Note: the PDK is modified. The flow below ran on IHP SG13G2 with a modified .lib file, in which the cells' delays, pin capacitances and power were randomly rescaled. The results are therefore not those of the original IHP SG13G2. The other PDK files (.lef, .gds, wire RC) are unchanged.

## src/rtl/dmem_pkg.sv

```systemverilog
// dmem_pkg: shared definitions for the data-memory bridge.
//   - access width encodings driven by the CPU on dmem_width
//   - bridge state enum
//   - default CPU byte address of RAM word 0
//   - lane replication helper used by the byte-strobe store path
package dmem_pkg;

   localparam logic [1:0] W_WORD    = 2'b00;
   localparam logic [1:0] W_HALF    = 2'b01;
   localparam logic [1:0] W_BYTE    = 2'b10;
   localparam logic [1:0] W_ILLEGAL = 2'b11;

   localparam logic [31:0] DMEM_BASE_ADDR = 32'h1001_0000;

   typedef enum logic [1:0] {
      IDLE      = 2'd0,
      LOAD_WAIT = 2'd1,
      RMW_WRITE = 2'd2
   } dmem_state_t;

   // Copies the low byte/halfword of d into every lane of the word.
   function automatic logic [31:0] lane_replicate(input logic [31:0] d, input logic [1:0] w);
      case (w)
         W_BYTE:  lane_replicate = {4{d[7:0]}};
         W_HALF:  lane_replicate = {2{d[15:0]}};
         default: lane_replicate = d;
      endcase
   endfunction

endpackage

```

## src/rtl/dmem_lane.sv

```systemverilog
// dmem_lane: combinational byte/halfword lane steering.
//   Load side : ld_word, ld_off, ld_width, ld_signed -> ld_result (extended)
//   Store side: st_old, st_data, st_off, st_width    -> st_merged, st_mask
// Lanes are little-endian (byte k at bits [8k+7:8k]). Any width other than
// byte/half is treated as a full word.
module dmem_lane
   import dmem_pkg::*;
(
   input  logic [31:0] ld_word,
   input  logic [1:0]  ld_off,
   input  logic [1:0]  ld_width,
   input  logic        ld_signed,
   output logic [31:0] ld_result,
   input  logic [31:0] st_old,
   input  logic [31:0] st_data,
   input  logic [1:0]  st_off,
   input  logic [1:0]  st_width,
   output logic [31:0] st_merged,
   output logic [3:0]  st_mask
);

   logic [7:0]  ld_byte;
   logic [15:0] ld_half;

   always_comb begin
      ld_byte = ld_word[{ld_off, 3'b000} +: 8];
      ld_half = ld_off[1] ? ld_word[31:16] : ld_word[15:0];
      case (ld_width)
         W_BYTE:  ld_result = {{24{ld_signed & ld_byte[7]}}, ld_byte};
         W_HALF:  ld_result = {{16{ld_signed & ld_half[15]}}, ld_half};
         default: ld_result = ld_word;
      endcase
   end

   always_comb begin
      st_merged = st_old;
      st_mask   = 4'hF;
      case (st_width)
         W_BYTE: begin
            st_mask = 4'b0001 << st_off;
            st_merged[{st_off, 3'b000} +: 8] = st_data[7:0];
         end
         W_HALF: begin
            st_mask = st_off[1] ? 4'b1100 : 4'b0011;
            st_merged[{st_off[1], 4'b0000} +: 16] = st_data[15:0];
         end
         default: st_merged = st_data;
      endcase
   end

endmodule

```

## src/rtl/dmem_bridge.sv

```systemverilog
// dmem_bridge: CPU data port to word-wide synchronous-read RAM bridge.
//   Base-address translation, range/alignment checking, lane steering with
//   sign/zero extension, sub-word stores by read-modify-write.
// Optional build macro: DMEM_BYTE_STROBE_EN
//   defined   -> ram_be port exists, sub-word stores finish in one cycle
//                using byte strobes and replicated write data.
//   undefined -> no ram_be port, sub-word stores go through RMW_WRITE.
// Ports:
//   clk_in, rst (async, active low)
//   CPU side : dmem_r, dmem_w, dmem_width, dmem_signed, dmem_addr, dmem_wdata
//              -> dmem_rdata, dmem_stall, dmem_fault, fault_addr
//   RAM side : ram_addr, ram_re, ram_we, ram_wdata, [ram_be] <- ram_rdata
//
// state     | meaning
// IDLE      | evaluating CPU requests; word stores complete here
// LOAD_WAIT | RAM read data arriving, extracted lane registered to dmem_rdata
// RMW_WRITE | old word arriving, merged with captured store data and written
module dmem_bridge
   import dmem_pkg::*;
#(
   parameter logic [31:0] BASE_ADDR   = DMEM_BASE_ADDR,
   parameter int          DEPTH_WORDS = 2048,
   parameter int          AW          = $clog2(DEPTH_WORDS)
) (
   input  logic          clk_in,
   input  logic          rst,
   input  logic          dmem_r,
   input  logic          dmem_w,
   input  logic [1:0]    dmem_width,
   input  logic          dmem_signed,
   input  logic [31:0]   dmem_addr,
   input  logic [31:0]   dmem_wdata,
   output logic [31:0]   dmem_rdata,
   output logic          dmem_stall,
   output logic          dmem_fault,
   output logic [31:0]   fault_addr,
   output logic [AW-1:0] ram_addr,
   output logic          ram_re,
   output logic          ram_we,
   output logic [31:0]   ram_wdata,
`ifdef DMEM_BYTE_STROBE_EN
   output logic [3:0]    ram_be,
`endif
   input  logic [31:0]   ram_rdata
);

   localparam logic [32:0] SPAN_BYTES = 33'(DEPTH_WORDS) << 2;

   dmem_state_t   state, state_nxt;
   logic [31:0]   offset;
   logic [AW-1:0] req_word;
   logic          in_range, misaligned;
   logic          req, req_bad, req_ok;

   logic [1:0]    cap_off, cap_width;
   logic          cap_signed;
`ifndef DMEM_BYTE_STROBE_EN
   logic [AW-1:0] cap_addr;
   logic [31:0]   cap_wdata;
`endif

   logic [31:0]   ld_result, st_old, st_data, st_merged;
   logic [1:0]    st_off, st_width;
   logic [3:0]    st_mask;

   // Offset wraps modulo 2^32, so addresses below the base land far out of range.
   assign offset     = dmem_addr - BASE_ADDR;
   assign req_word   = offset[AW+1:2];
   assign in_range   = {1'b0, offset} < SPAN_BYTES;
   assign misaligned = ((dmem_width == W_HALF) && dmem_addr[0]) ||
                       ((dmem_width == W_WORD) && (dmem_addr[1:0] != 2'b00));
   // rst is folded in so that nothing reaches the RAM while reset is held.
   assign req        = rst && (state == IDLE) && (dmem_r || dmem_w);
   assign req_bad    = !in_range || (dmem_width == W_ILLEGAL) || misaligned ||
                       (dmem_r && dmem_w);
   assign req_ok     = req && !req_bad;

`ifdef DMEM_BYTE_STROBE_EN
   // With the old word set to the replicated data, the merge result is the
   // replicated data itself, and st_mask gives the byte strobes.
   assign st_old   = lane_replicate(dmem_wdata, dmem_width);
   assign st_data  = dmem_wdata;
   assign st_off   = dmem_addr[1:0];
   assign st_width = dmem_width;
`else
   // IDLE sees the live request (to classify word vs sub-word); RMW_WRITE
   // merges the captured store into the word the RAM just returned.
   assign st_old   = ram_rdata;
   assign st_data  = (state == IDLE) ? dmem_wdata     : cap_wdata;
   assign st_off   = (state == IDLE) ? dmem_addr[1:0] : cap_off;
   assign st_width = (state == IDLE) ? dmem_width     : cap_width;
`endif

   dmem_lane u_lane (
      .ld_word   (ram_rdata),
      .ld_off    (cap_off),
      .ld_width  (cap_width),
      .ld_signed (cap_signed),
      .ld_result (ld_result),
      .st_old    (st_old),
      .st_data   (st_data),
      .st_off    (st_off),
      .st_width  (st_width),
      .st_merged (st_merged),
      .st_mask   (st_mask)
   );

   always_ff @(posedge clk_in or negedge rst) begin
      if (!rst) begin
         state      <= IDLE;
         cap_off    <= '0;
         cap_width  <= '0;
         cap_signed <= 1'b0;
`ifndef DMEM_BYTE_STROBE_EN
         cap_addr   <= '0;
         cap_wdata  <= '0;
`endif
         dmem_rdata <= '0;
         fault_addr <= '0;
         dmem_fault <= 1'b0;
      end else begin
         state      <= state_nxt;
         dmem_fault <= req && req_bad;
         if (req && req_bad) begin
            fault_addr <= dmem_addr;
         end
         if (req_ok) begin
            cap_off    <= dmem_addr[1:0];
            cap_width  <= dmem_width;
            cap_signed <= dmem_signed;
`ifndef DMEM_BYTE_STROBE_EN
            cap_addr   <= req_word;
            cap_wdata  <= dmem_wdata;
`endif
         end
         if (state == LOAD_WAIT) begin
            dmem_rdata <= ld_result;
         end
      end
   end

   always_comb begin
      state_nxt  = state;
      dmem_stall = 1'b0;
      ram_re     = 1'b0;
      ram_we     = 1'b0;
      ram_addr   = '0;
      ram_wdata  = '0;
`ifdef DMEM_BYTE_STROBE_EN
      ram_be     = 4'h0;
`endif
      case (state)
         IDLE: begin
            if (req_ok && dmem_r) begin
               ram_re     = 1'b1;
               ram_addr   = req_word;
               dmem_stall = 1'b1;
               state_nxt  = LOAD_WAIT;
            end else if (req_ok) begin
`ifdef DMEM_BYTE_STROBE_EN
               ram_we    = 1'b1;
               ram_addr  = req_word;
               ram_wdata = st_merged;
               ram_be    = st_mask;
`else
               ram_addr = req_word;
               if (st_mask == 4'hF) begin
                  ram_we    = 1'b1;
                  ram_wdata = st_merged;
               end else begin
                  ram_re     = 1'b1;
                  dmem_stall = 1'b1;
                  state_nxt  = RMW_WRITE;
               end
`endif
            end
         end
         LOAD_WAIT: begin
            state_nxt = IDLE;
         end
`ifndef DMEM_BYTE_STROBE_EN
         RMW_WRITE: begin
            ram_we    = 1'b1;
            ram_addr  = cap_addr;
            ram_wdata = st_merged;
            state_nxt = IDLE;
         end
`endif
         default: begin
            state_nxt = IDLE;
         end
      endcase
   end

endmodule

```

## config.mk

```make
export PLATFORM = ihp-sg13g2
export DESIGN_NAME = dmem_bridge
export DESIGN_NICKNAME = d
export VERILOG_FILES = /design/src/rtl/dmem_pkg.sv /design/src/rtl/dmem_lane.sv /design/src/rtl/dmem_bridge.sv
export SDC_FILE = /design/constraint.sdc
export NUM_CORES = 1
export LEC_CHECK = 0
export BUFFER_PORTS_ARGS = -buffer_cell sg13g2_buf_2
export CAP_MARGIN = 20
export CORE_MARGIN = 20
export CORE_UTILIZATION = 31
export CTS_CLUSTER_DIAMETER = 150
export DETAILED_ROUTE_END_ITERATION = 10
export GPL_TIMING_DRIVEN = 0
export LIB_FILES = /design/modified/sg13g2_stdcell_typ_1p20V_25C.lib
export SYNTH_ARGS = -nofsm -noshare
export SYNTH_HDL_FRONTEND = slang
export SYNTH_SLANG_ARGS = --single-unit
```

## constraint.sdc

```tcl
create_clock -name clk_in -period 1.5 [get_ports clk_in]
set_input_delay 0.375 -clock clk_in [delete_from_list [all_inputs] [get_ports clk_in]]
set_output_delay 0.375 -clock clk_in [all_outputs]
set_load 0.01 [all_outputs]
```

## ihp-sg13g2_excerpts/config.mk

```make
# Excerpt of ihp-sg13g2/config.mk
# The design's config.mk overrides what is set with ?=.
export DONT_USE_CELLS += \
sg13g2_lgcp_1 \
sg13g2_sighold \
sg13g2_slgcp_1 \
sg13g2_dfrbp_2
export MIN_ROUTING_LAYER    ?= Metal2
export MAX_ROUTING_LAYER    ?= Metal5
```

## ihp-sg13g2_excerpts/tech.lef

```lef
# Excerpt of ihp-sg13g2/lef/sg13g2_tech.lef
LAYER Metal2
  TYPE ROUTING ;
  DIRECTION VERTICAL ;
  PITCH 0.48 ;
  WIDTH 0.20 ;
END Metal2
LAYER Metal3
  TYPE ROUTING ;
  DIRECTION HORIZONTAL ;
  PITCH 0.42 ;
  WIDTH 0.20 ;
END Metal3
LAYER Metal4
  TYPE ROUTING ;
  DIRECTION VERTICAL ;
  PITCH 0.48 ;
  WIDTH 0.20 ;
END Metal4
LAYER Metal5
  TYPE ROUTING ;
  DIRECTION HORIZONTAL ;
  PITCH 0.42 ;
  WIDTH 0.20 ;
END Metal5
# Excerpt of ihp-sg13g2/lef/sg13g2_stdcell.lef
SITE CoreSite
  CLASS CORE ;
  SIZE 0.48 BY 3.78 ;
END CoreSite
```

## ihp-sg13g2_excerpts/setRC.tcl

```tcl
# Excerpt of ihp-sg13g2/setRC.tcl
# kohm/um and pF/um, for estimates until the routed wires are extracted.
set_layer_rc -layer Metal2 -resistance 2.53519E-03 -capacitance 1.69121E-04
set_layer_rc -layer Metal3 -resistance 1.54329E-03 -capacitance 1.82832E-04
set_layer_rc -layer Metal4 -resistance 6.31424E-04 -capacitance 1.66454E-04
set_layer_rc -layer Metal5 -resistance 6.84051E-04 -capacitance 8.57431E-05
set_wire_rc -signal -resistance 2.07259E-03 -capacitance 1.73072E-04
set_wire_rc -clock -resistance 2.48603E-03 -capacitance 1.44812E-04
```

## ihp-sg13g2_excerpts/modified/cells.lib

```liberty
/* modified .lib: these are not the original PDK's values */
/* Excerpt of the modified library that the flow read. It holds, for a selection of cell families,
   the type with the most total area after synthesis of the first run. Some cells of the worst setup
   path after layout of the first run are included. Some of that path's arcs have their delay table,
   with only the index points near the path's slews and loads. The other tables are samples, cut to
   their first index points. Other cells, attributes and tables are omitted. */
/* /design/modified/sg13g2_stdcell_typ_1p20V_25C.lib (modified) */
library (sg13g2_stdcell_typ_1p20V_25C) {
  delay_model : table_lookup;
  capacitive_load_unit (1,pf);
  leakage_power_unit : "1pW";
  time_unit : "1ns";
  voltage_unit : "1V";
  nom_voltage : 1.2;
  power_lut_template (POWER_7x7ds1) {
    variable_1 : input_transition_time;
    variable_2 : total_output_net_capacitance;
  }
  lu_table_template (TIMING_DELAY_7x7ds1) {
    variable_1 : input_net_transition;
    variable_2 : total_output_net_capacitance;
  }
  power_lut_template (passive_POWER_7x1ds1) {
    variable_1 : input_transition_time;
  }
  cell (sg13g2_a22oi_1) {
    area : 10.8486;
    cell_leakage_power : 124.979;
    pin (Y) {
      direction : "output";
      function : "!((A1*A2)+(B1*B2))";
      max_capacitance : 0.3;
      timing () {
        related_pin : "A1";
        timing_sense : negative_unate;
        timing_type : combinational;
        cell_rise (TIMING_DELAY_7x7ds1) {
          index_1 ("0.0186, 0.0966, 0.174");
          index_2 ("0.001, 0.0234");
          values ( \
            "0.0421787, 0.144729", \
            "0.0639818, 0.170708", \
            "0.0769474, 0.192332" \
          );
        }
      }
    }
    pin (A1) {
      direction : "input";
      capacitance : 0.00297947;
      rise_capacitance : 0.00295735;
      fall_capacitance : 0.00300158;
    }
    pin (A2) {
      direction : "input";
      capacitance : 0.00297186;
      rise_capacitance : 0.00302118;
      fall_capacitance : 0.00292256;
    }
    pin (B1) {
      direction : "input";
      capacitance : 0.00291636;
      rise_capacitance : 0.00304805;
      fall_capacitance : 0.00278467;
    }
    pin (B2) {
      direction : "input";
      capacitance : 0.00289477;
      rise_capacitance : 0.00295564;
      fall_capacitance : 0.00283392;
    }
  }
  cell (sg13g2_and2_1) {
    area : 9.072;
    cell_leakage_power : 79.8138;
    pin (X) {
      direction : "output";
      function : "(A*B)";
      max_capacitance : 0.3;
      timing () {
        related_pin : "A";
        timing_sense : positive_unate;
        timing_type : combinational;
        cell_rise (TIMING_DELAY_7x7ds1) {
          index_1 ("0.0186, 0.0966");
          index_2 ("0.001, 0.0234, 0.039");
          values ( \
            "0.0397785, 0.0810492, 0.107271", \
            "0.0590923, 0.100947, 0.127123" \
          );
        }
      }
    }
    pin (A) {
      direction : "input";
      capacitance : 0.00266969;
      rise_capacitance : 0.00267159;
      fall_capacitance : 0.00266778;
    }
    pin (B) {
      direction : "input";
      capacitance : 0.00266293;
      rise_capacitance : 0.00271897;
      fall_capacitance : 0.00260688;
    }
  }
  cell (sg13g2_buf_2) {
    area : 9.072;
    cell_leakage_power : 118.004;
    pin (X) {
      direction : "output";
      function : "A";
      max_capacitance : 0.6;
    }
    pin (A) {
      direction : "input";
      capacitance : 0.00209541;
      rise_capacitance : 0.0021304;
      fall_capacitance : 0.00206042;
    }
  }
  cell (sg13g2_buf_8) {
    area : 23.5872;
    pin (X) {
      direction : "output";
      function : "A";
      max_capacitance : 2.4;
      timing () {
        related_pin : "A";
        timing_sense : positive_unate;
        timing_type : combinational;
        cell_rise (TIMING_DELAY_7x7ds1) {
          index_1 ("0.0186, 0.0966, 0.174");
          index_2 ("0.001, 0.1872");
          values ( \
            "0.0469311, 0.108117", \
            "0.0786899, 0.140864", \
            "0.0993518, 0.163175" \
          );
        }
      }
    }
    pin (A) {
      direction : "input";
      capacitance : 0.00685262;
      rise_capacitance : 0.00696708;
      fall_capacitance : 0.00673818;
    }
  }
  cell (sg13g2_dfrbpq_1) {
    area : 48.9888;
    cell_leakage_power : 331.835;
    pin (Q) {
      direction : "output";
      function : "IQ";
      max_capacitance : 0.3;
      timing () {
        related_pin : "CLK";
        timing_sense : non_unate;
        timing_type : rising_edge;
        cell_rise (TIMING_DELAY_7x7ds1) {
          index_1 ("0.0186, 0.0966");
          index_2 ("0.001, 0.0234, 0.039");
          values ( \
            "0.090661, 0.128502, 0.153626", \
            "0.112452, 0.150627, 0.175818" \
          );
        }
      }
    }
    pin (CLK) {
      direction : "input";
      capacitance : 0.00252041;
      rise_capacitance : 0.00270211;
      fall_capacitance : 0.00230842;
      internal_power () {
        rise_power (passive_POWER_7x1ds1) {
          index_1 ("0.0186, 0.0966, 0.174");
          values ( \
            "0.0115991, 0.0111935, 0.0112212" \
          );
        }
      }
    }
    pin (D) {
      direction : "input";
      capacitance : 0.00129185;
      rise_capacitance : 0.00128267;
      fall_capacitance : 0.00130105;
    }
    pin (RESET_B) {
      direction : "input";
      capacitance : 0.00462886;
      rise_capacitance : 0.0046379;
      fall_capacitance : 0.00462133;
    }
    ff (IQ,IQN) {
      clear : "RESET_B'";
      clocked_on : "CLK";
      next_state : "D";
    }
  }
  cell (sg13g2_inv_1) {
    area : 5.4432;
    cell_leakage_power : 39.692;
    pin (Y) {
      direction : "output";
      function : "!(A)";
      max_capacitance : 0.3;
      timing () {
        related_pin : "A";
        timing_sense : negative_unate;
        timing_type : combinational;
        cell_rise (TIMING_DELAY_7x7ds1) {
          index_1 ("0.0186, 0.0966, 0.174");
          index_2 ("0.001, 0.0234, 0.039");
          values ( \
            "0.0148066, 0.0611258, 0.0922586", \
            "0.02868, 0.0917129, 0.124086", \
            "0.0356107, 0.115942, 0.152091" \
          );
        }
      }
    }
    pin (A) {
      direction : "input";
      capacitance : 0.00243733;
      rise_capacitance : 0.00248132;
      fall_capacitance : 0.00239335;
    }
  }
  cell (sg13g2_mux2_1) {
    area : 18.144;
    cell_leakage_power : 174.901;
    pin (X) {
      direction : "output";
      function : "(!S*A0)+(S*A1)";
      max_capacitance : 0.3;
      timing () {
        related_pin : "A0";
        timing_sense : positive_unate;
        timing_type : combinational;
        cell_rise (TIMING_DELAY_7x7ds1) {
          index_1 ("0.0186, 0.0966");
          index_2 ("0.001, 0.0234");
          values ( \
            "0.0396589, 0.0751092", \
            "0.0574862, 0.0931036" \
          );
        }
      }
      internal_power () {
        related_pin : "S";
        rise_power (POWER_7x7ds1) {
          index_1 ("0.0186, 0.0966, 0.174");
          index_2 ("0.001, 0.0234");
          values ( \
            "0.00853216, 0.00888993", \
            "0.0084463, 0.00878593", \
            "0.00841698, 0.00869005" \
          );
        }
      }
    }
    pin (A0) {
      direction : "input";
      capacitance : 0.00214102;
      rise_capacitance : 0.00217372;
      fall_capacitance : 0.00210832;
    }
    pin (A1) {
      direction : "input";
      capacitance : 0.00222115;
      rise_capacitance : 0.00225371;
      fall_capacitance : 0.00218859;
    }
    pin (S) {
      direction : "input";
      capacitance : 0.00388874;
      rise_capacitance : 0.00392437;
      fall_capacitance : 0.0038531;
    }
  }
  cell (sg13g2_nand2_1) {
    area : 7.2576;
    cell_leakage_power : 78.8082;
    pin (Y) {
      direction : "output";
      function : "!(A*B)";
      max_capacitance : 0.3;
      internal_power () {
        related_pin : "B";
        rise_power (POWER_7x7ds1) {
          index_1 ("0.0186, 0.0966, 0.174");
          index_2 ("0.001, 0.0234");
          values ( \
            "0.00232096, 0.00249651", \
            "0.00213945, 0.00233454", \
            "0.00227787, 0.00226116" \
          );
        }
      }
    }
    pin (A) {
      direction : "input";
      capacitance : 0.00242418;
      rise_capacitance : 0.00245922;
      fall_capacitance : 0.00238914;
    }
    pin (B) {
      direction : "input";
      capacitance : 0.00250162;
      rise_capacitance : 0.00260067;
      fall_capacitance : 0.00240257;
    }
  }
  cell (sg13g2_nand2_2) {
    area : 10.8864;
    pin (Y) {
      direction : "output";
      function : "!(A*B)";
      max_capacitance : 0.6;
      timing () {
        related_pin : "A";
        timing_sense : negative_unate;
        timing_type : combinational;
        cell_fall (TIMING_DELAY_7x7ds1) {
          index_1 ("0.0186, 0.0966");
          index_2 ("0.001, 0.0468");
          values ( \
            "0.0141571, 0.0655284", \
            "0.0248187, 0.0866414" \
          );
        }
      }
    }
    pin (A) {
      direction : "input";
      capacitance : 0.00469696;
      rise_capacitance : 0.00477474;
      fall_capacitance : 0.00461919;
    }
    pin (B) {
      direction : "input";
      capacitance : 0.00479903;
      rise_capacitance : 0.00499994;
      fall_capacitance : 0.00459812;
    }
  }
  cell (sg13g2_nor2_1) {
    area : 7.2576;
    cell_leakage_power : 50.5833;
    pin (Y) {
      direction : "output";
      function : "!(A+B)";
      max_capacitance : 0.3;
    }
    pin (A) {
      direction : "input";
      capacitance : 0.00301027;
      rise_capacitance : 0.00298206;
      fall_capacitance : 0.00303849;
    }
    pin (B) {
      direction : "input";
      capacitance : 0.00288987;
      rise_capacitance : 0.00296284;
      fall_capacitance : 0.00281689;
    }
  }
  cell (sg13g2_nor4_2) {
    area : 21.7728;
    pin (Y) {
      direction : "output";
      function : "!(A+B+C+D)";
      max_capacitance : 0.6;
      timing () {
        related_pin : "A";
        timing_sense : negative_unate;
        timing_type : combinational;
        cell_rise (TIMING_DELAY_7x7ds1) {
          index_1 ("0.0186, 0.0966");
          index_2 ("0.001, 0.0468, 0.078");
          values ( \
            "0.055602, 0.193057, 0.285247", \
            "0.06833, 0.20606, 0.298581" \
          );
        }
      }
    }
    pin (A) {
      direction : "input";
      capacitance : 0.00570129;
      rise_capacitance : 0.00563543;
      fall_capacitance : 0.00576715;
    }
    pin (B) {
      direction : "input";
      capacitance : 0.00565999;
      rise_capacitance : 0.00564281;
      fall_capacitance : 0.00567715;
    }
    pin (C) {
      direction : "input";
      capacitance : 0.00561534;
      rise_capacitance : 0.00564315;
      fall_capacitance : 0.00558753;
    }
    pin (D) {
      direction : "input";
      capacitance : 0.00547863;
      rise_capacitance : 0.00566149;
      fall_capacitance : 0.00529577;
    }
  }
  cell (sg13g2_o21ai_1) {
    area : 9.072;
    cell_leakage_power : 126.64;
    pin (Y) {
      direction : "output";
      function : "!((A1+A2)*B1)";
      max_capacitance : 0.3;
      timing () {
        related_pin : "A2";
        timing_sense : negative_unate;
        timing_type : combinational;
        cell_rise (TIMING_DELAY_7x7ds1) {
          index_1 ("0.0186, 0.0966");
          index_2 ("0.001, 0.0234");
          values ( \
            "0.0391841, 0.144964", \
            "0.0588913, 0.168835" \
          );
        }
      }
    }
    pin (A1) {
      direction : "input";
      capacitance : 0.00343898;
      rise_capacitance : 0.00353346;
      fall_capacitance : 0.0033445;
    }
    pin (A2) {
      direction : "input";
      capacitance : 0.00340741;
      rise_capacitance : 0.00359809;
      fall_capacitance : 0.00321673;
    }
    pin (B1) {
      direction : "input";
      capacitance : 0.00327382;
      rise_capacitance : 0.00336561;
      fall_capacitance : 0.00318203;
    }
  }
  cell (sg13g2_or2_1) {
    area : 9.072;
    cell_leakage_power : 101.108;
    pin (X) {
      direction : "output";
      function : "(A+B)";
      max_capacitance : 0.3;
    }
    pin (A) {
      direction : "input";
      capacitance : 0.00199969;
      rise_capacitance : 0.00199203;
      fall_capacitance : 0.00200733;
    }
    pin (B) {
      direction : "input";
      capacitance : 0.00186067;
      rise_capacitance : 0.00190266;
      fall_capacitance : 0.00181867;
    }
  }
  cell (sg13g2_or4_1) {
    area : 14.5152;
    pin (X) {
      direction : "output";
      function : "(A+B+C+D)";
      max_capacitance : 0.3;
      timing () {
        related_pin : "C";
        timing_sense : positive_unate;
        timing_type : combinational;
        cell_fall (TIMING_DELAY_7x7ds1) {
          index_1 ("0.0186, 0.0966");
          index_2 ("0.001, 0.0234, 0.039");
          values ( \
            "0.131328, 0.199773, 0.232791", \
            "0.151573, 0.220523, 0.253407" \
          );
        }
      }
    }
    pin (A) {
      direction : "input";
      capacitance : 0.00209616;
      rise_capacitance : 0.00210683;
      fall_capacitance : 0.00208549;
    }
    pin (B) {
      direction : "input";
      capacitance : 0.00202269;
      rise_capacitance : 0.00205112;
      fall_capacitance : 0.00199427;
    }
    pin (C) {
      direction : "input";
      capacitance : 0.00199616;
      rise_capacitance : 0.00203745;
      fall_capacitance : 0.00195487;
    }
    pin (D) {
      direction : "input";
      capacitance : 0.00192965;
      rise_capacitance : 0.00201412;
      fall_capacitance : 0.00184519;
    }
  }
  cell (sg13g2_xnor2_1) {
    area : 14.5152;
    cell_leakage_power : 142.18;
    pin (Y) {
      direction : "output";
      function : "!(A^B)";
      max_capacitance : 0.3;
      timing () {
        related_pin : "A";
        timing_sense : non_unate;
        timing_type : combinational;
        cell_rise (TIMING_DELAY_7x7ds1) {
          index_1 ("0.0186, 0.0966");
          index_2 ("0.001, 0.0234");
          values ( \
            "0.0407971, 0.139811", \
            "0.0614534, 0.163937" \
          );
        }
      }
    }
    pin (A) {
      direction : "input";
      capacitance : 0.00489096;
      rise_capacitance : 0.00491983;
      fall_capacitance : 0.00486208;
    }
    pin (B) {
      direction : "input";
      capacitance : 0.00442683;
      rise_capacitance : 0.00444536;
      fall_capacitance : 0.0044083;
    }
  }
}
```

(results with the modified .lib)
Use of the excerpt's cells after synthesis of the first run.
Cells by type: dfrbpq_1 (count 115, total area 5633.7 sq um); mux2_1 (count 120, total area 2177.3 sq um); nand2_1 (count 95, total area 689.5 sq um); a22oi_1 (count 53, total area 575.0 sq um); o21ai_1 (count 34, total area 308.4 sq um); inv_1 (count 46, total area 250.4 sq um); buf_2 (count 23, total area 208.7 sq um); nor2_1 (count 23, total area 166.9 sq um); and2_1 (count 13, total area 117.9 sq um); buf_8 (count 3, total area 70.8 sq um); or2_1 (count 4, total area 36.3 sq um); nor4_2 (count 1, total area 21.8 sq um); or4_1 (count 1, total area 14.5 sq um); xnor2_1 (count 1, total area 14.5 sq um); nand2_2 (count 1, total area 10.9 sq um); types not in the excerpt (17) (count 123, total area 1311.8 sq um); total (count 656, total area 11608.3 sq um).

Cell delays on the worst setup path of the routed design of the first run. Loads are pin plus wire capacitance. Wire resistance can move a delay away from a plain table lookup.

Kind: input-to-output. Input arrival: 0.3750 ns.

Arc by arc: buf_16 (pins A->X, edge in and out fall->fall, input wire delay 0.0003 ns, slew at the input 0.0006 ns, load capacitance 0.0124 pF, arc delay 0.0475 ns); nor4_2 (pins A->Y, edge in and out fall->rise, input wire delay 0.0001 ns, slew at the input 0.0149 ns, load capacitance 0.0088 pF, arc delay 0.0782 ns); nand4_1 (pins A->Y, edge in and out rise->fall, input wire delay 0.0001 ns, slew at the input 0.0657 ns, load capacitance 0.0112 pF, arc delay 0.0797 ns); or4_1 (pins C->X, edge in and out fall->fall, input wire delay 0.0003 ns, slew at the input 0.0797 ns, load capacitance 0.0124 pF, arc delay 0.1821 ns); o21ai_1 (pins A2->Y, edge in and out fall->rise, input wire delay 0.0002 ns, slew at the input 0.0564 ns, load capacitance 0.0103 pF, arc delay 0.0933 ns); buf_8 (pins A->X, edge in and out rise->rise, input wire delay 0.0001 ns, slew at the input 0.0902 ns, load capacitance 0.0232 pF, arc delay 0.0834 ns); buf_16 (pins A->X, edge in and out rise->rise, input wire delay 0.0002 ns, slew at the input 0.0234 ns, load capacitance 0.0265 pF, arc delay 0.0532 ns); buf_16 (pins A->X, edge in and out rise->rise, input wire delay 0.0001 ns, slew at the input 0.0173 ns, load capacitance 0.0556 pF, arc delay 0.0551 ns); nand2_2 (pins A->Y, edge in and out rise->fall, input wire delay 0.0017 ns, slew at the input 0.0226 ns, load capacitance 0.0040 pF, arc delay 0.0181 ns); nand2_1 (pins A->Y, edge in and out fall->rise, input wire delay 0.0000 ns, slew at the input 0.0128 ns, load capacitance 0.0028 pF, arc delay 0.0134 ns); buf_2 (pins A->X, edge in and out rise->rise, input wire delay 0.0000 ns, slew at the input 0.0208 ns, load capacitance 0.0144 pF, arc delay 0.0651 ns).

Arrival time: 1.1477 ns. Data required time: 1.1250 ns. Setup slack: -0.0227 ns.

(results with the modified .lib)
==> reports/qor.yml, run 1 <==
status: "finished, violations left"
violations: "fanout limit, setup timing"
n_antenna_cell: 0
numCtsBuffers: 49
setup_ws_ns: -0.0227
hold_depth: 2
start_util: 0.318
synthMuxAreaShare: 0.188
total_power_uw: 10200
fin_setup_tns_ns: -0.158
insertion_delay_ns: 0.28
drv_fanout: 1
die-height_microns: 234
clockBufferDepth: 3
wl_mm: 35.3
synth_simple_gate_area_frac: 0.136
cp.required_ns: 1.12
fin_nets: 1080
syn_area_per_cell_sq_um: 17.7
finalInstanceArea_sq_mm: 0.0164
crit_fanout: 8
ys.flop_type: "dfrbpq_1"
post-synth-top-count-cell: "mux2_1"
dr_total_vias: 6013
synthTopCellsByCount: "120 x mux2_1, 115 x dfrbpq_1, 95 x nand2_1"
placed_area_sq_mm: 0.0139
grt_pass1_wl_mm: 50.8
synth_xor_area_frac: 0.00250
finalSetupViolations: 11
reg2reg_depth: 8
peakVddDrop_uv: 11300
hold_path.class: "reg2reg"
netlist_area_sq_mm: 0.0116
worst_pin_slew_ns: 0.212
row_count: 50
synth_cell_types: 32
powerDensity_mw_per_mm2: 622
wl_per_cell_microns: 35.7
cp_data_arrival_time_ns: 1.15
cts.sinks: 115
dieArea_sq_mm: 0.0545
drt_pass1_iterations: 4
synth_compound_area_frac: 0.120
slew_headroom: 0.915
gr-total-overflow: 0
finalNonFillerCells: 988
clk_pin_slew_ns: 0.02
max_freq_mhz: 657
fill_cells: 2166
drtIter0Drc: 317
synth_top_area_share: 0.485
end_kind: "output port"
vias_per_cell: 6.09
whs_ns: 0.156
skew_ns: 0.0148
finalWeightedCongestion: 0.564
root_buffer: "buf_8"
area_delta_synth_final_pct: 41.5
htree_levels: 5
place_hpwl_mm: 28.6
leakage_uw: 0.952
drive_above_1_share: 0.361
min_period_over_period: 1.02
io_buffers: 209
synth_top_area_cell: "dfrbpq_1"
nWellTaps: 0
grt_pass1_vias: 6517
syn_nets: 759
ys_seq_area_frac: 0.485
core_sq_mm: 0.0365
synth.area.top_cells: "dfrbpq_1 49%, mux2_1 19%, nand2_1 5.9%"
rsz0062_at_grt: "true"
synth_cells: 656
grt_max_degree: 17
synth_seq_cells: 115
antenna_left: 0
finalCriticalPeriod_ns: 1.52
slew_viol_final: 0
synth_comb_area_leader: "multiplexers"
drc_errors: 0
hold_viol_final: 0
critical_path_class: "in2out"
cts_hold_buf: 0
cap_viol_max_count: 0
yosysWarnings: 1
die_w_microns: 234
antenna_found_initial: 0
dp.cells: 916
global_route.usage.total: 0.0848
io_pins: 214
cts_tree: "built"
critical_path.startpoint_type: "input pin"
-- placed cells by master, fill, tap and decap left out, types with 2 or more instances in the layout --
master and n:
a21o_1 8, a21oi_1 12, a21oi_2 5, a221oi_1 16, a22oi_1 53, and2_1 12, buf_1 70, buf_16 22
buf_2 206, buf_4 3, buf_8 72, dfrbpq_1 113, dfrbpq_2 2, inv_1 59, mux2_1 119, nand2_1 60
nand2_2 36, nand2b_1 11, nand3_1 16, nand4_1 4, nor2_1 23, nor2b_1 9, nor3_2 3, nor4_1 4
nor4_2 3, o21ai_1 34, or2_1 3
-- critical path, stage by stage --
cell and delay, ns:
buf_16 0.05, nor4_2 0.08, nand4_1 0.08, or4_1 0.18
o21ai_1 0.09, buf_8 0.08, buf_16 0.05, buf_16 0.06
nand2_2 0.02, nand2_1 0.01, buf_2 0.07
-- registers in the layout (all words and copies together), names as in the netlist --
register	flops
cap_addr	11
cap_off	2
cap_signed	1
cap_wdata	32
cap_width	2
dmem_fault	1
dmem_rdata	32
fault_addr	32
state	2
-- per-layer routing --
metal / up-vias / global-route usage / wire length (microns)
Metal1: 3044 / - / -
Metal2: 2827 / 0.208 / 18300
Metal3: 142 / 0.136 / 15700
Metal4: 0 / 0.00272 / 1240
Metal5: - / 0 / 0
-- cell type report --
| cell class | instances | area (sq um) | share of cell area |
|---|---|---|---|
| flip-flops and latches | 115 | 5640 | 0.343 |
| multi-input cells | 441 | 5350 | 0.326 |
| repair buffers | 275 | 3000 | 0.183 |
| clock buffers | 49 | 1500 | 0.0916 |
| plain buffers | 49 | 610 | 0.0371 |
| inverters | 46 | 250 | 0.0152 |
| clock inverters | 13 | 70.8 | 0.00431 |
-- final timing paths --
path                                      startpoint                        end  slack, ns
max                                    dmem_addr[30]              ram_wdata[31]      -0.02
min                        dmem_rdata[2]$_DFFE_PN0P_  dmem_rdata[2]$_DFFE_PN0P_       0.16
max reg2reg                     state[1]$_DFFE_PN0P_  fault_addr[2]$_DFFE_PN0P_       0.51
min reg2reg                dmem_rdata[2]$_DFFE_PN0P_  dmem_rdata[2]$_DFFE_PN0P_       0.16
max in group asynchronous                        rst  fault_addr[4]$_DFFE_PN0P_       0.58
min in group asynchronous                        rst       state[0]$_DFFE_PN0P_       0.37
-- cell families (layout without fill, tap and decap cells) --
group           after synthesis  in the layout
flops                       115            115
mux                         120            120
xor+xnor                      2              2
simple gates                191            191
compound gates              128            128
buf+inv                     100            432
-- per-stage QoR --
step	setup WS, ns	util
3_3_place_gp	-1.06	0.370
5_1_grt	-0.124	0.450
6_report	-0.0227	0.450
2_1_floorplan	0.127	-
4_1_cts	-0.0429	0.443
3_5_place_dp	-0.359	0.380
-- where the power goes --
| part | switching [uW] | internal [uW] | total [uW] |
|---|---|---|---|
| registers | 31.6 | 4420 | 4450 |
| logic | 262 | 306 | 568 |
| clock network | 1130 | 4070 | 5200 |
| total | 1420 | 8800 | 10200 |
-- timing repair --
item | 4_1_cts | 5_1_grt
endpoints found under the setup margin | 46 | 45
setup buffers | 16 | 0
pin swaps | 30 | 9
resized for setup | 88 | 34
gates cloned | 0 | 0
(Power assumes the default switching activity.)
==> run 2: changes to the inputs <==
- clock period: 1.5 -> 1.34 ns (I/O delays scaled with it)
(results with the modified .lib)
==> run 2 against run 1 <==
Net effect: the run still ends with fanout limit, setup timing unresolved; critical endpoint is now ram_wdata[22]; largest cell class unchanged; critical path type unchanged; highest routed layer unchanged; final cell count is 3.1% higher; register-to-register slack worse by 0.42 ns; worst hold slack worse by 0.00075 ns.
==> reports/qor.yml, run 2 (synthesized netlist as in run 1, its figures left out) <==
drc_errors: 0  # unchanged
reg2reg_depth: 17  # +9
cts.sinks: 115  # unchanged
drive_above_1_share: 0.363  # +0.00177
crit_fanout: 3  # -5
critical_path.startpoint_type: "input pin"
skew_ns: 0.0150  # +0.000242 ns
rsz0062_at_grt: "true"
grt_pass1_vias: 6600  # +1.3%
die-height_microns: 234  # unchanged
finalSetupViolations: 44  # +33
finalWeightedCongestion: 0.564  # unchanged
fin_nets: 1111  # +2.9%
root_buffer: "buf_8"
worst-r2r-setup-slack_ns: 0.09  # -0.42 ns
core_sq_mm: 0.0365  # unchanged
area_delta_synth_final_pct: 45.8
cts_tree: "built"
slew_headroom: 0.914  # -0.00133
worst_pin_slew_ns: 0.216  # +0.00335 ns
drt_pass1_iterations: 4  # unchanged
nWellTaps: 0  # unchanged
drv_fanout: 1  # unchanged
start_util: 0.318  # unchanged
grt_max_degree: 17  # unchanged
clk_pin_slew_ns: 0.02  # about the same
gr-total-overflow: 0  # unchanged
numCtsBuffers: 49  # unchanged
max_freq_mhz: 674
finalNonFillerCells: 1019  # +3.1%
dieArea_sq_mm: 0.0545  # unchanged
row_count: 50  # unchanged
finalCriticalPeriod_ns: 1.48
powerDensity_mw_per_mm2: 680  # +9.2%
hold_depth: 2  # unchanged
drtIter0Drc: 297  # -6.3%
vias_per_cell: 6.04  # -0.80%
dr_total_vias: 6152  # +2.3%
wl_mm: 35.9  # +1.8%
end_kind: "output port"
mostFrequentLayoutCell: "buf_2"
pre_cts_ws_ns: -0.439  # -0.0800 ns
antenna_left: 0  # unchanged
violations: "fanout limit, setup timing"
cap_viol_max_count: 0  # unchanged
fin_setup_tns_ns: -4.82  # -4.66 ns
insertion_delay_ns: 0.28  # about the same
critical_path_class: "in2out"
dp.cells: 916  # unchanged
status: "finished, violations left"
grt_pass1_wl_mm: 51.5  # +1.4%
setup_ws_ns: -0.144  # -0.121 ns
antenna_found_initial: 0  # unchanged
final_cell_mix: "196 x buf_2, 118 x mux2_1, 113 x dfrbpq_1"
clockBufferDepth: 3  # unchanged
whs_ns: 0.155  # -0.000749 ns
cp_data_arrival_time_ns: 1.15  # about the same
total_power_uw: 11500  # +13%
slew_viol_final: 0  # unchanged
peakVddDrop_uv: 11600  # +2.6%
io_pins: 214  # unchanged
reg_top3: "cap_wdata (32), dmem_rdata (32), fault_addr (32)"
die_w_microns: 234  # unchanged
htree_levels: 5  # unchanged
place_hpwl_mm: 28.6  # unchanged
n_antenna_cell: 0  # unchanged
wl_per_cell_microns: 35.2  # -1.3%
global_route.usage.total: 0.0859  # +0.00109
cp.required_ns: 1.00  # -0.12 ns
hold_path.class: "reg2reg"
hold_viol_final: 0  # unchanged
min_period_over_period: 1.11
io_buffers: 209  # unchanged
leakage_uw: 0.938  # -1.4%
[run 2: layout make-up]
| type | instances | area (sq um) |
|---|---|---|
| clock inverter | 13 | 70.8 |
| clock buffer | 49 | 1500 |
| buffer | 43 | 572 |
| timing repair buffer | 312 | 3510 |
| fill | 2136 | 19500 |
| sequential | 115 | 5640 |
| inverter | 46 | 250 |
| multi-input combinational | 441 | 5380 |
[run 2: power breakdown]
group / total, uW / internal (uW) / switching, uW
Sequential: 4980 / 4940 / 35.8
Combinational: 691 / 388 / 302
Clock: 5830 / 4560 / 1270
[run 2: worst max-delay path: stages]
cell and delay, ns:
buf_16 0.05, nor4_2 0.08, nand4_1 0.05, buf_2 0.08, or4_1 0.17, o21ai_1 0.10
buf_8 0.08, buf_16 0.05, buf_1 0.06, nand2_2 0.02, nand2_2 0.02, buf_8 0.06
[run 2: worst paths after layout]
check | start | endpoint
worst max register to register | state[0]$_DFFE_PN0P_ | fault_addr[2]$_DFFE_PN0P_
worst min-delay path | dmem_rdata[2]$_DFFE_PN0P_ | dmem_rdata[2]$_DFFE_PN0P_
min in group asynchronous | rst | cap_wdata[14]$_DFFE_PN0P_
worst max-delay path | dmem_addr[30] | ram_wdata[22]
max in group asynchronous | rst | fault_addr[4]$_DFFE_PN0P_
worst min register to register | dmem_rdata[2]$_DFFE_PN0P_ | dmem_rdata[2]$_DFFE_PN0P_
[run 2: through the flow]
step / util / cell area (sq um)
floorplan: - / 11600
global route: 0.464 / 16900
global placement: 0.370 / 13500
finish: 0.464 / 16900
CTS: 0.454 / 16600
detailed placement: 0.380 / 13900
[run 2: what timing repair did]
action                                  4_1_cts  5_1_grt
gates resized for setup                     119       46
pin swaps                                    46       23
setup buffers                                38       21
cloned                                        0        0
endpoints found under the setup margin       46       70
hold buffers                                  0        0
[run 2: per-layer routing]
layer	share of wire	wire (microns)	GRT usage	vias up
Metal2	0.52	18700	0.209	2901
Metal4	0.039	1410	0.00569	0
Metal5	0	0	0	-
Metal3	0.44	15800	0.137	145
Metal1	-	-	-	3106
==> run 3: changes to the inputs <==
- CORE_ASPECT_RATIO: not set -> 0.9
(results with the modified .lib)
==> run 3 against run 2 <==
Net effect: the run still ends with fanout limit, setup timing unresolved; fmax up 1.1%; setup slack better by 0.016 ns; critical path depth down 2; via count up 1.8%; global-route usage up 0.052 points; sequential share of layout area down 0.35 points; worst hold slack better by 0.00073 ns; final cell count up 0.59%; non-clock buffer count up 6; first-iteration DRC count up 23%.
==> reports/qor.yml, run 3 (synthesized netlist as in run 1, its figures left out) <==
status: "finished, violations left"
violations: "fanout limit, setup timing"
area_delta_synth_final_pct: 47.4
wl_per_cell_microns: 35.8  # +1.6%
skew_ns: 0.00455  # -0.0105 ns
metal2_length_mm: 18.8  # +0.48%
numCtsBuffers: 49  # unchanged
clockBufferDepth: 3  # unchanged
hold_viol_final: 0  # unchanged
cts_tree: "built"
antenna_left: 0  # unchanged
crit_path_cell_trace: "or2_1, buf_16, buf_16, mux2_2, a22oi_1, buf_2, nor2_2, and2_1, a21o_1, buf_2"
gr-total-overflow: 0  # unchanged
cp_data_arrival_time_ns: 1.13  # -0.02 ns
wl_mm: 36.7  # +2.2%
cts_hold_buf: 0  # unchanged
finalNonFillerCells: 1025  # +0.59%
drc_errors: 0  # unchanged
fill_cells: 2066  # -3.3%
min_period_over_period: 1.10  # -0.0120
crit_family: "buffers and inverters"
finalSetupViolations: 43  # -2.3%
drtIter0Drc: 364  # +23%
multi_input_area_sq_mm: 0.00537  # -0.24%
cts.sinks: 115  # unchanged
row_count: 47  # -6.0%
vias_per_cell: 6.11  # +1.2%
mostFrequentLayoutCell: "buf_2"
clk_pin_slew_ns: 0.02  # about the same
finalWeightedCongestion: 0.548  # -2.7%
finalCriticalPeriod_ns: 1.47  # -0.0160 ns
drive_above_1_share: 0.363  # about the same
worst_pin_slew_ns: 0.227  # +0.0113 ns
rsz0062_at_grt: "true"
crit_fanout: 6  # +3
io_buffers: 209  # unchanged
final_cell_mix: "197 x buf_2, 117 x mux2_1, 111 x dfrbpq_1"
critical_path.startpoint_type: "flip-flop"
peakVddDrop_uv: 7920  # -32%
drv_fanout: 1  # unchanged
max_freq_mhz: 681  # +1.1%
grt_pass1_vias: 6585  # -0.23%
slew_headroom: 0.909  # -0.00452
place_hpwl_mm: 28.8  # +0.78%
insertion_delay_ns: 0.27  # about the same
grt_max_degree: 17  # unchanged
global_route.usage.total: 0.0864  # +0.000515
dieArea_sq_mm: 0.0546  # about the same
reg_top3: "cap_wdata (32), dmem_rdata (32), fault_addr (32)"
end_kind: "output port"
cp_slowest_stage_delay_ns: 0.11  # -0.06 ns
htree_levels: 5  # unchanged
critical_path_class: "reg2out"
root_buffer: "buf_8"
cp.required_ns: 1.00  # about the same
dr_total_vias: 6265  # +1.8%
setup_ws_ns: -0.128  # +0.0160 ns
wl_metal4_mm: 1.03  # -27%
die-height_microns: 224  # -4.3%
dp.cells: 915  # -0.11%
fin_setup_tns_ns: -3.38  # +1.44 ns
powerDensity_mw_per_mm2: 671  # -1.3%
start_util: 0.321  # +0.00275
hold_path.class: "reg2reg"
antenna_found_initial: 0  # unchanged
crit_slowest_cell: "or2_1"
leakage_uw: 0.925  # -1.4%
slew_viol_final: 0  # unchanged
grt_pass1_wl_mm: 51.8  # +0.60%
drt_pass1_iterations: 4  # unchanged
fin_nets: 1117  # +0.54%
regArea_sq_mm: 0.00564  # about the same
n_antenna_cell: 0  # unchanged
metal3WireLength_mm: 16.8  # +6.6%
io_pins: 214  # unchanged
cap_viol_max_count: 0  # unchanged
core_sq_mm: 0.0362  # -0.86%
cp.buffers_inverters: 4  # -2
die_w_microns: 244  # +4.5%
nWellTaps: 0  # unchanged
[run 3: repair_timing]
action	CTS	global route
resized for setup	130	41
pin swaps	63	22
endpoints found under the setup margin	46	46
setup buffers	27	39
[run 3: layer usage]
metal / global-route usage / part of all wire
Metal2: 0.204 / 0.51
Metal5: 0 / 0.0013
Metal4: 0.000862 / 0.028
Metal3: 0.146 / 0.46
[run 3: path summary, 6_finish.rpt]
check	end	from	slack, ns	depth (start not counted)
worst min register to register	dmem_rdata[15]$_DFFE_PN0P_	dmem_rdata[15]$_DFFE_PN0P_	0.16	2
min in group asynchronous	fault_addr[12]$_DFFE_PN0P_	rst	0.18	1
max in group asynchronous	cap_addr[5]$_DFFE_PN0P_	rst	0.39	5
worst max register to register	dmem_rdata[23]$_DFFE_PN0P_	cap_width[0]$_DFFE_PN0P_	0.07	17
worst max-delay path	ram_wdata[1]	state[0]$_DFFE_PN0P_	-0.13	10
worst min-delay path	dmem_rdata[15]$_DFFE_PN0P_	dmem_rdata[15]$_DFFE_PN0P_	0.16	2
[run 3: report_power, final]
part	total (uW)	switching [uW]	internal (uW)
Clock	5830	1270	4560
Sequential	4980	35.2	4940
Combinational	677	304	374
Total	11500	1610	9880
[run 3: stage by stage]
step	hold WS, ns	setup WS (ns)	util	total power [uW]	instance area (sq um)
floorplan	0.158	0.0469	-	5220	11600
global placement	0.151	-1.15	0.374	5600	13500
detailed placement	0.152	-0.522	0.384	5630	13900
CTS	0.155	-0.134	0.459	11500	16600
global route	0.146	-0.204	0.473	11800	17100
finish	0.156	-0.128	0.473	11500	17100
[run 3: final cells by class]
type / instances / share of cell area
Buffer: 43 / 0.0353
Clock buffer: 49 / 0.0879
Clock inverter: 13 / 0.00413
Inverter: 46 / 0.0154
Multi-Input combinational cell: 441 / 0.314
Sequential cell: 115 / 0.330
Timing Repair Buffer: 318 / 0.214
[run 3: worst min-delay path, cell delays in order, from the launching register on]
cell and delay [ns]:
dfrbpq_1 0.10, nand2_1 0.02, o21ai_1 0.02
